$ cat src/rtl/five_ctrl_pkg.sv
// Shared opcodes, FSM state encoding and strobe bit positions for the five_ctrl sequencer.
package five_ctrl_pkg;

    localparam int PC_W_DEF  = 12;
    localparam int INS_W_DEF = 16;
    localparam int OP_W      = 4;

    localparam logic [OP_W-1:0] OP_CLA  = 4'h0;
    localparam logic [OP_W-1:0] OP_LDA  = 4'h1;
    localparam logic [OP_W-1:0] OP_ADD  = 4'h2;
    localparam logic [OP_W-1:0] OP_COM  = 4'h3;
    localparam logic [OP_W-1:0] OP_SHR  = 4'h4;
    localparam logic [OP_W-1:0] OP_CSL  = 4'h5;
    localparam logic [OP_W-1:0] OP_STA  = 4'h6;
    localparam logic [OP_W-1:0] OP_BAN  = 4'h7;
    localparam logic [OP_W-1:0] OP_JMP  = 4'h8;
    localparam logic [OP_W-1:0] OP_STOP = 4'h9;

    // Bit positions inside the EXEC strobe vector
    localparam int STB_W   = 7;
    localparam int STB_CLR = 0;
    localparam int STB_LD  = 1;
    localparam int STB_ADD = 2;
    localparam int STB_COM = 3;
    localparam int STB_SHR = 4;
    localparam int STB_CSL = 5;
    localparam int STB_WE  = 6;

    typedef enum logic [2:0] {
        ST_IDLE   = 3'd0,
        ST_FETCH  = 3'd1,
        ST_DECODE = 3'd2,
        ST_MEM    = 3'd3,
        ST_EXEC   = 3'd4,
        ST_HALT   = 3'd5
    } state_t;

endpackage

$ cat src/rtl/five_op_decoder.sv
// Combinational opcode classifier: EXEC strobe vector plus instruction-class flags.
module five_op_decoder
    import five_ctrl_pkg::*;
(
    input  logic [OP_W-1:0]  opcode,
    output logic [STB_W-1:0] strobes,
    output logic             is_mem,
    output logic             is_branch,
    output logic             is_cond,
    output logic             is_stop,
    output logic             is_illegal
);

    always_comb begin
        strobes    = '0;
        is_mem     = 1'b0;
        is_branch  = 1'b0;
        is_cond    = 1'b0;
        is_stop    = 1'b0;
        is_illegal = 1'b0;
        case (opcode)
            OP_CLA:  strobes[STB_CLR] = 1'b1;
            OP_LDA: begin
                strobes[STB_LD] = 1'b1;
                is_mem          = 1'b1;
            end
            OP_ADD: begin
                strobes[STB_ADD] = 1'b1;
                is_mem           = 1'b1;
            end
            OP_COM:  strobes[STB_COM] = 1'b1;
            OP_SHR:  strobes[STB_SHR] = 1'b1;
            OP_CSL:  strobes[STB_CSL] = 1'b1;
            OP_STA:  strobes[STB_WE]  = 1'b1;
            OP_BAN: begin
                is_branch = 1'b1;
                is_cond   = 1'b1;
            end
            OP_JMP:  is_branch = 1'b1;
            OP_STOP: is_stop   = 1'b1;
            default: is_illegal = 1'b1;
        endcase
    end

endmodule

$ cat src/rtl/five_ctrl_sequencer.sv
// Fetch/decode/execute sequencer owning PC and IR for the accumulator CPU.
// Define FIVE_CTRL_TRAP_EN to halt with a sticky illegal flag on undefined opcodes.
module five_ctrl_sequencer
    import five_ctrl_pkg::*;
#(
    parameter int PC_W     = PC_W_DEF,
    parameter int INS_W    = INS_W_DEF,
    parameter int RESET_PC = 0
) (
    input  logic             clk,
    input  logic             rst_n,
    input  logic             start,
    input  logic [INS_W-1:0] ins,
    input  logic             acc_neg,
    output logic [PC_W-1:0]  pc,
    output logic [INS_W-1:0] ir,
    output logic [PC_W-1:0]  dmem_addr,
    output logic             dmem_re,
    output logic             dmem_we,
    output logic             acc_clr,
    output logic             acc_ld,
    output logic             acc_add,
    output logic             acc_com,
    output logic             acc_shr,
    output logic             acc_csl,
    output logic             halted,
    output logic             illegal
);

    localparam logic [PC_W-1:0] RESET_VAL = RESET_PC[PC_W-1:0];

    state_t             state_reg, state_next;
    logic [PC_W-1:0]    pc_reg, pc_next;
    logic [INS_W-1:0]   ir_reg, ir_next;
    logic [STB_W-1:0]   stb_reg, stb_next;
    logic               re_reg, re_next;
    logic               halted_reg, halted_next;

    logic [STB_W-1:0]   dec_strobes;
    logic               dec_mem, dec_branch, dec_cond, dec_stop, dec_illegal;

    five_op_decoder u_dec (
        .opcode     (ir_reg[INS_W-1 -: OP_W]),
        .strobes    (dec_strobes),
        .is_mem     (dec_mem),
        .is_branch  (dec_branch),
        .is_cond    (dec_cond),
        .is_stop    (dec_stop),
        .is_illegal (dec_illegal)
    );

`ifdef FIVE_CTRL_TRAP_EN
    localparam bit TRAP_EN = 1'b1;
    logic illegal_reg;

    always_ff @(posedge clk or negedge rst_n) begin
        if (!rst_n) begin
            illegal_reg <= 1'b0;
        end else if (state_reg == ST_DECODE && dec_illegal) begin
            illegal_reg <= 1'b1;
        end
    end

    assign illegal = illegal_reg;
`else
    localparam bit TRAP_EN = 1'b0;
    assign illegal = 1'b0;
`endif

    always_ff @(posedge clk or negedge rst_n) begin
        if (!rst_n) begin
            state_reg  <= ST_IDLE;
            pc_reg     <= RESET_VAL;
            ir_reg     <= '0;
            stb_reg    <= '0;
            re_reg     <= 1'b0;
            halted_reg <= 1'b0;
        end else begin
            state_reg  <= state_next;
            pc_reg     <= pc_next;
            ir_reg     <= ir_next;
            stb_reg    <= stb_next;
            re_reg     <= re_next;
            halted_reg <= halted_next;
        end
    end

    // Strobes are computed one state ahead so they are registered and visible
    // only during the MEM (read) or EXEC (operation) cycle.
    always_comb begin
        state_next  = state_reg;
        pc_next     = pc_reg;
        ir_next     = ir_reg;
        stb_next    = '0;
        re_next     = 1'b0;
        halted_next = halted_reg;
        case (state_reg)
            ST_IDLE: begin
                if (start) begin
                    pc_next    = RESET_VAL;
                    state_next = ST_FETCH;
                end
            end
            ST_FETCH: begin
                ir_next    = ins;
                pc_next    = pc_reg + PC_W'(1);
                state_next = ST_DECODE;
            end
            ST_DECODE: begin
                if (dec_stop || (TRAP_EN && dec_illegal)) begin
                    halted_next = 1'b1;
                    state_next  = ST_HALT;
                end else if (dec_mem) begin
                    re_next    = 1'b1;
                    state_next = ST_MEM;
                end else begin
                    stb_next   = dec_strobes;
                    state_next = ST_EXEC;
                end
            end
            ST_MEM: begin
                stb_next   = dec_strobes;
                state_next = ST_EXEC;
            end
            ST_EXEC: begin
                if (dec_branch && (!dec_cond || acc_neg)) begin
                    pc_next = ir_reg[PC_W-1:0];
                end
                state_next = ST_FETCH;
            end
            ST_HALT: begin
                if (start) begin
                    pc_next     = RESET_VAL;
                    halted_next = 1'b0;
                    state_next  = ST_FETCH;
                end
            end
            default: state_next = ST_IDLE;
        endcase
    end

    assign pc        = pc_reg;
    assign ir        = ir_reg;
    assign dmem_addr = ir_reg[PC_W-1:0];
    assign dmem_re   = re_reg;
    assign dmem_we   = stb_reg[STB_WE];
    assign acc_clr   = stb_reg[STB_CLR];
    assign acc_ld    = stb_reg[STB_LD];
    assign acc_add   = stb_reg[STB_ADD];
    assign acc_com   = stb_reg[STB_COM];
    assign acc_shr   = stb_reg[STB_SHR];
    assign acc_csl   = stb_reg[STB_CSL];
    assign halted    = halted_reg;

endmodule

$ cat config.mk
export PLATFORM = asap7
export DESIGN_NAME = five_ctrl_sequencer
export DESIGN_NICKNAME = d
export VERILOG_FILES = /design/src/rtl/five_ctrl_pkg.sv /design/src/rtl/five_op_decoder.sv /design/src/rtl/five_ctrl_sequencer.sv
export SDC_FILE = /design/constraint.sdc
export NUM_CORES = 1
export LEC_CHECK = 0
export BUFFER_PORTS_ARGS = -buffer_cell BUFx2_ASAP7_75t_R
export CORE_ASPECT_RATIO = 1.2
export CORE_MARGIN = 1.2
export CORE_UTILIZATION = 48
export CORNER = WC
export CTS_CLUSTER_DIAMETER = 8
export DETAILED_ROUTE_END_ITERATION = 10
export HOLD_SLACK_MARGIN = 12.0
export PLACE_DENSITY = 0.84
export SLEW_MARGIN = 10
export SYNTH_ARGS = -nofsm -noshare
export SYNTH_HDL_FRONTEND = slang
export SYNTH_SLANG_ARGS = --single-unit
$ cat constraint.sdc
# times in ps, capacitances in fF
create_clock -name clk -period 375 [get_ports clk]
set_clock_uncertainty 20 [all_clocks]
set_input_delay 75 -clock clk [delete_from_list [all_inputs] [get_ports clk]]
set_output_delay 75 -clock clk [all_outputs]
set_load 2 [all_outputs]
---- Word-level counts from Yosys, hierarchy flattened ----
Index checks and enable logic that the tools add are counted.
W data, S select, Z words.
word-level totals
  memories ................................ 0
  input bits .............................. 20
  bits in latches ......................... 0
  bits in read-only memories .............. 0
  memory bits (writable) .................. 0
  register bits ........................... 40
  word-level logic and storage cells ...... 64
operators by class
  shifts and indexed selects .............. 0
  bitwise operators ....................... 0
  equality and inequality tests ........... 18
  muxes and demuxes ....................... 27
  $mul .................................... 0
  magnitude comparators ................... 0
  reductions and logical operators ........ 12
  divide/modulo/power cells ............... 0
  add/sub/neg operators ................... 1
operators with widths
  operator                 count
  $pmux W12 S3             1
  $mux W12                 2
  $eq A4 B3 Y1 const B     4
  $mux W1                  16
  $pmux W3 S5              1
  $mux W7                  2
  $pmux W7 S2              1
  $add A12 B1 Y12 const B  1
  $mux W3                  3
  $eq A4 B2 Y1 const B     2
  $eq A4 B4 Y1 const B     2
  $eq A3 B2 Y1 const B     2
  $eq A3 B3 Y1 const B     2
  $ne A2 B2 Y1 const B     3
  $reduce_and A3 Y1        2
  $reduce_or A2 Y1         3
  $eq A4 B1 Y1 const B     1
  $logic_not A4 Y1         1
  $eq A3 B1 Y1 const B     1
  $logic_not A3 Y1         1
  $reduce_bool A3 Y1       1
  $ne A2 B1 Y1 const B     1
  $pmux W1 S2              1
  $reduce_bool A2 Y1       1
  other kinds (3)          3

---- Longest topological paths before layout ----
Gate-level depths: netlist (run 1).
  depth after elaboration ................. 7
  mapped depth ............................ 7

---- By module ----
A second synthesis (run 1) with hierarchy kept.
second synthesis, totals
  cells, all modules ...................... 246
  area total of the unflattened synthesis .. 32.091 µm²
by module, submodules not included
  module               seq. area each (µm²)  cells each  area an instance (µm²)  instances
  five_ctrl_sequencer  15.163                225         30.254                  1
  five_op_decoder      0.000                 21          1.837                   1

---- Worst setup path before layout (run 1) ----
OpenSTA, ideal clock, no wires.
  kind .................................... flip-flop to flip-flop
  from .................................... register pc_reg[0], in the netlist pc[0]
  to ...................................... register pc_reg[10], in the netlist pc[10]
  path slack .............................. -43.4 ps
  period minus slack after synthesis ...... 418.4 ps
  buffers on the path ..................... 0
  cell stages (with the launch flop) ...... 6
  arrival time ............................ 358.4 ps
  cells stage by stage .................... DFFASRHQNx1 OR4x1 OR2x2 OR3x1 AO22x1 AOI22x1
between the ends
  longest elaborated chain between the ends .. 2
ends and longest elaborated chain
  what                    RTL line                    source
  start, declared         five_ctrl_sequencer.sv:33   logic [PC_W-1:0] pc_reg, pc_next;
  start signal, assigned  five_ctrl_sequencer.sv:80   pc_reg <= pc_next;
  $add A12 B1 Y12         five_ctrl_sequencer.sv:106  pc_next = pc_reg + PC_W'(1);
  $pmux W12 S3            five_ctrl_sequencer.sv:97   case (state_reg)
Every way passes these cells.
A chain may end at the register's enable or synchronous reset.

---- Worst setup path in the final report (run 1) ----
  from .................................... register pc_reg[2], in the netlist pc[2]
  to ...................................... register pc_reg[10], in the netlist pc[10]
The elaborated chain is that of the path after synthesis.

==> impl_metrics.yaml, run 1 <==
synth:
  ys_seq_elements: 40
  synthCells: 235
  yosysWarningCount: 1
  syn_area_per_cell_um2: 0.136
  synth_area_um2: 31.9
  synthDistinctLibCells: 31
  yosysSeqAreaShare_pct: 47.5
route:
  m4_length_um: 97
  drt.antenna.violating_nets: 0
  m2_length_um: 270
  first_pass_iters: 3
  wl_um: 860
  wl_m3_um: 449
  vias_per_cell: 6.03
  drc: 0
  post_drt_wl_per_cell_um: 1.76
  vias: 2956
  first_iter_violations: 35
cts:
  cts-root-buf: "BUFx2"
  clk_pin_slew_ps: 64
  h-tree-depth: 2
  cts_tree: "done"
  insertion_delay_ps: 85
  cts_buffer_depth: 2
  clock-sinks: 40
  cts_buffers: 5
place:
  place.gp.congestion: 0.520
  port_buffers: 68
  dpl_cell_area_um2: 42.3
  post-place-cells: 431
  hpwl_um: 555
run_status:
  status: "finished with violations"
  violations: "setup timing"
global_routing:
  busiest_layer: "M3"
  grt_pass1_vias: 2741
  grt_pass1_wl_um: 1230
  grt_max_degree: 27
  use_m2_pct: 17.1
  grt_overflow: 0
  grtUsageTotal_pct: 8.55
  use_m4_pct: 2.45
  use_m3_pct: 19.0
setup_path:
  endpoint_kind: "register"
  startpoint_type: "register"
  critPathKind: "reg -> reg"
  required_ps: 410
  regToRegSetupSlack_ps: -30
  cp_max_fo: 6
  crit_arrival_ps: 440
timing:
  slew_violations: 0
  grt_setup_unrepaired: "yes"
  fin_crit_sh_pct: 108
  hold_ws_ps: 14.8
  max_freq_ghz: 2.47
  tightest_slew_ps: 92.0
  hold_violations: 0
  finalSetupViolCount: 19
  final.setup.worst_slack_ps: -30.0
  max_slew_margin_pct: 71.3
  period_needed_ps: 405
pwr:
  irDropWorstVdd_mv: 3.73
  power.density_nw_per_um2: 13900
  p_leak_nw: 608
layout:
  largest_reg_flops: 16
  most-common-layout-cells: "BUFx2, DFFASRHQNx1, TIEHIx1"
  antenna_cells: 0
  drive_gt1_share_pct: 55.6
  fin_cells: 490
  post-route-util_pct: 77.5
  nNetsFinal: 445
  layout_commonest_cell: "BUFx2"
  postLayoutCellArea_um2: 49.6
  synthToLayoutAreaGrowth_pct: 55.3
floorplan:
  start_util_pct: 49.9
  die_width_um: 9.84
  coreArea_um2: 63.9
  die_area_um2: 112
  ios: 70
  die_y_um: 11.3
  core.rowCount: 32
worst_hold_path:
  min_path_type: "in -> reg"
flow_run:
  drv_cap: 0
-- metal layers --
layer	share of wire, %	vias to the layer above
M1	-	1109
M2	31	1539
M3	52	249
M4	11	59
M5	5.0	0
M6	0	0
M7	0	-
-- cell usage after synthesis --
cell type | number | area share, %
INVx1 | 41 | 5.6
TIEHIx1 | 1 | 0.14
AO31x2 | 1 | 0.73
XOR2x2 | 2 | 1.0
OA31x2 | 1 | 0.69
AND4x1 | 4 | 1.3
AO32x1 | 8 | 2.9
OR2x2 | 3 | 0.82
AO21x1 | 25 | 6.9
BUFx6f | 3 | 1.4
BUFx2 | 20 | 4.6
AO22x1 | 3 | 1.2
OAI21x1 | 4 | 1.5
AND2x2 | 20 | 5.5
OR4x1 | 6 | 1.9
OR3x1 | 7 | 1.9
OA21x2 | 8 | 2.6
OA211x2 | 2 | 0.73
NOR2x1 | 4 | 1.1
AOI21x1 | 4 | 1.5
OR5x1 | 1 | 0.37
AND5x1 | 3 | 1.1
AO22x2 | 4 | 1.8
DFFASRHQNx1 | 40 | 48
BUFx3 | 1 | 0.27
BUFx4f | 2 | 0.73
INVx2 | 4 | 0.73
TIELOx1 | 1 | 0.14
AND3x1 | 8 | 2.2
NAND2x1 | 3 | 0.82
AOI22x1 | 1 | 0.46
-- cell families after synthesis --
group | after synthesis | share of synthesized area [%]
AO/OA/AOI/OAI | 61 | 20.9
AND/OR/NAND/NOR | 59 | 17.0
flip-flops | 40 | 47.5
other | 2 | 0.274
buffers and inverters | 71 | 13.3
XOR/XNOR | 2 | 1.01
-- through the flow --
stage | total power, W | setup WS [ps] | TNS, ps
after floorplan | 0.000411 | -43.1 | -303
final | 0.000687 | -30.0 | -405
after global placement | 0.000514 | -16.5 | -179
after global routing | 0.000710 | -38.9 | -637
after CTS | 0.000635 | -23.2 | -299
after detailed placement | 0.000519 | -20.0 | -277
-- repair_timing --
action / 4_1_cts / 5_1_grt
pin swaps: 19 / 9
gates resized for setup: 45 / 43
endpoints found under the setup margin: 39 / 44
setup buffers: 23 / 12
hold buffers: 2 / 15
hold endpoints to repair: 14 / 20
cloned: 1 / 1
-- path summary, 6_finish.rpt --
| kind | startpoint | to | cells past startpoint |
|---|---|---|---|
| max in group asynchronous | rst_n | ir[6] | 4 |
| setup / recovery | pc[2] | pc[10] | 5 |
| hold / removal | ins[7] | ir[7] | 3 |
| min in group asynchronous | rst_n | ir[14] | 4 |
| setup reg to reg | pc[2] | pc[10] | 5 |
| hold reg to reg | pc[11] | pc[11] | 2 |
-- area by class of cell --
class                      instances  area, µm²
clock buffer                       5      0.365
clock inverter                     3      0.277
fill                             258       14.4
inverter                          45       2.26
multi-input combinational        123       13.2
sequential                        40       15.2
tap                               64       1.87
tie                               41       1.79
timing repair buffer             169       14.6
-- worst max-delay path: stages (launching register included) --
cell	delay (ps)
DFFASRHQNx1	110
OR4x1	77
OR2x2	56
OR3x1	49
AO22x2	41
AOI22x1	22
-- power by group --
| part | switching [W] | internal, W | total, W |
|---|---|---|---|
| combinational | 0.000219 | 0.000259 | 0.000479 |
| clock | 0.0000359 | 0.0000148 | 0.0000507 |
| sequential | 0.0000205 | 0.000137 | 0.000157 |
| total | 0.000276 | 0.000411 | 0.000687 |
Power figures use the tool's default switching activity.
==> run 2, diff against run 1 <==
- CORE_UTILIZATION: 48 -> 57
- CTS_CLUSTER_DIAMETER: 8 -> 20
- PLACE_DENSITY: 0.84 -> 0.92
- SKIP_CTS_REPAIR_TIMING: default -> 1
- clock period: 375 -> 500 ps (I/O delays scaled with it)
==> impl_metrics.yaml, run 2 (synthesized netlist as in run 1, its figures left out) <==
pwr:
  switching_share_pct: 42.0
  power.density_nw_per_um2: 10000
  irDropWorstVdd_mv: 2.76
  p_sw_w: 0.000166
  combPwrFrac_pct: 55.2
  clockPowerShare_pct: 12.7
  cellInternalPower_w: 0.000229
  seqPwrFrac_pct: 32.2
  p_leak_nw: 391
layout:
  antenna_cells: 0
  nNetsFinal: 351
  drive_gt1_share_pct: 38.9
  synthToLayoutAreaGrowth_pct: 24.0
  largest_reg_flops: 16
  nFillCells: 276
  most-common-layout-cells: "BUFx2, INVx1, DFFASRHQNx1, TIEHIx1, AO21x1"
  fin_cells: 390
  layout_commonest_cell: "BUFx2"
route:
  first_pass_iters: 3
  wl_um: 636
  drt.antenna.violating_nets: 0
  first_iter_violations: 57
  drc: 0
  post_drt_wl_per_cell_um: 1.63
  vias_per_cell: 6.23
  vias: 2430
setup_path:
  endpoint_kind: "register"
  startpoint_type: "register"
  required_ps: 531
  critPathKind: "reg -> reg"
  crit_arrival_ps: 487
  cp_max_fo: 14
timing:
  fin_crit_sh_pct: 91.2
  hold_violations: 0
  max_freq_ghz: 2.19
  max_slew_margin_pct: 18.5
  finalSetupViolCount: 0
  period_needed_ps: 456
  final.setup.worst_slack_ps: 44.0
  setup_tns_ps: 0
  grt_setup_unrepaired: "no"
  tightest_slew_ps: 261
  slew_violations: 0
flow_run:
  drv_cap: 0
cts:
  insertion_delay_ps: 81
  cts_tree: "done"
  cts_buffers: 5
  cts_buffer_depth: 2
  h-tree-depth: 2
  cts-root-buf: "BUFx2"
  clk_pin_slew_ps: 53
  clock-sinks: 40
floorplan:
  core.rowCount: 29
  start_util_pct: 60.4
  die_width_um: 9.23
  ios: 70
  die_y_um: 10.6
  coreArea_um2: 52.9
  die_area_um2: 97.8
place:
  place.gp.congestion: 0.493
  pre_cts_slack_ps: 57.3
  post-place-cells: 382
  hpwl_um: 481
  port_buffers: 68
global_routing:
  grt_pass1_wl_um: 1040
  grt_overflow: 0
  grt_pass1_vias: 2275
  grt_max_degree: 41
  grtUsageTotal_pct: 8.10
worst_hold_path:
  min_path_type: "in -> async"
run_status:
  status: "complete, no violations"
## run 2: critical path: stages (launching register included)
cell,delay [ps]
DFFASRHQNx1,136
XOR2x2,63
OA21x2,39
OA31x2,73
OA211x2,75
AOI21x1,20
## run 2: layout make-up
class / instances / area [µm²] / area share (%)
sequential: 40 / 15.2 / 38.3
multi-input combinational: 122 / 12.4 / 31.4
timing repair buffer: 76 / 5.54 / 14.0
inverter: 45 / 2.03 / 5.12
tie: 41 / 1.79 / 4.53
tap: 58 / 1.69 / 4.27
clock buffer: 8 / 0.948 / 2.39
## run 2: power groups by stage
stage / registers (W) / logic (W) / clock network [W]
final: 0.000127 / 0.000219 / 0.0000501
after floorplan: 0.000123 / 0.000184 / 0
after global routing: 0.000130 / 0.000230 / 0.0000523
after detailed placement: 0.000129 / 0.000218 / 0
after CTS: 0.000127 / 0.000219 / 0.0000503
after global placement: 0.000129 / 0.000215 / 0
## run 2: path summary, 6_finish.rpt
check,slack (ps),cells past startpoint,from,end
min,42,1,rst_n,halted
min in group clk,44,3,ins[8],ir[8]
max in group asynchronous,355,1,rst_n,ir[15]
min reg2reg,77,1,pc[10],pc[10]
max reg2reg,44,5,state_reg[2],pc[0]
max,44,5,state_reg[2],pc[0]
## run 2: layer usage
metal | vias up | wire length [µm] | global-route usage [%]
M2 | 1264 | 202 | 16.7
M4 | 45 | 85 | 3.15
M7 | - | 0 | 0
M6 | 0 | 0 | 0
M1 | 918 | - | -
M3 | 203 | 312 | 16.5
M5 | 0 | 35 | 3.31
## run 2: stage by stage
| stage | hold slack, ps | instance area [µm²] | util (%) | power [W] |
|---|---|---|---|---|
| after floorplan | 51.8 | 33.6 | - | 0.000307 |
| after global placement | 76.1 | 38.6 | 73.1 | 0.000344 |
| after detailed placement | 76.9 | 38.6 | 73.1 | 0.000347 |
| after CTS | 41.6 | 39.6 | 74.9 | 0.000397 |
| after global routing | 39.1 | 39.6 | 74.9 | 0.000412 |
| final | 41.5 | 39.6 | 74.9 | 0.000396 |
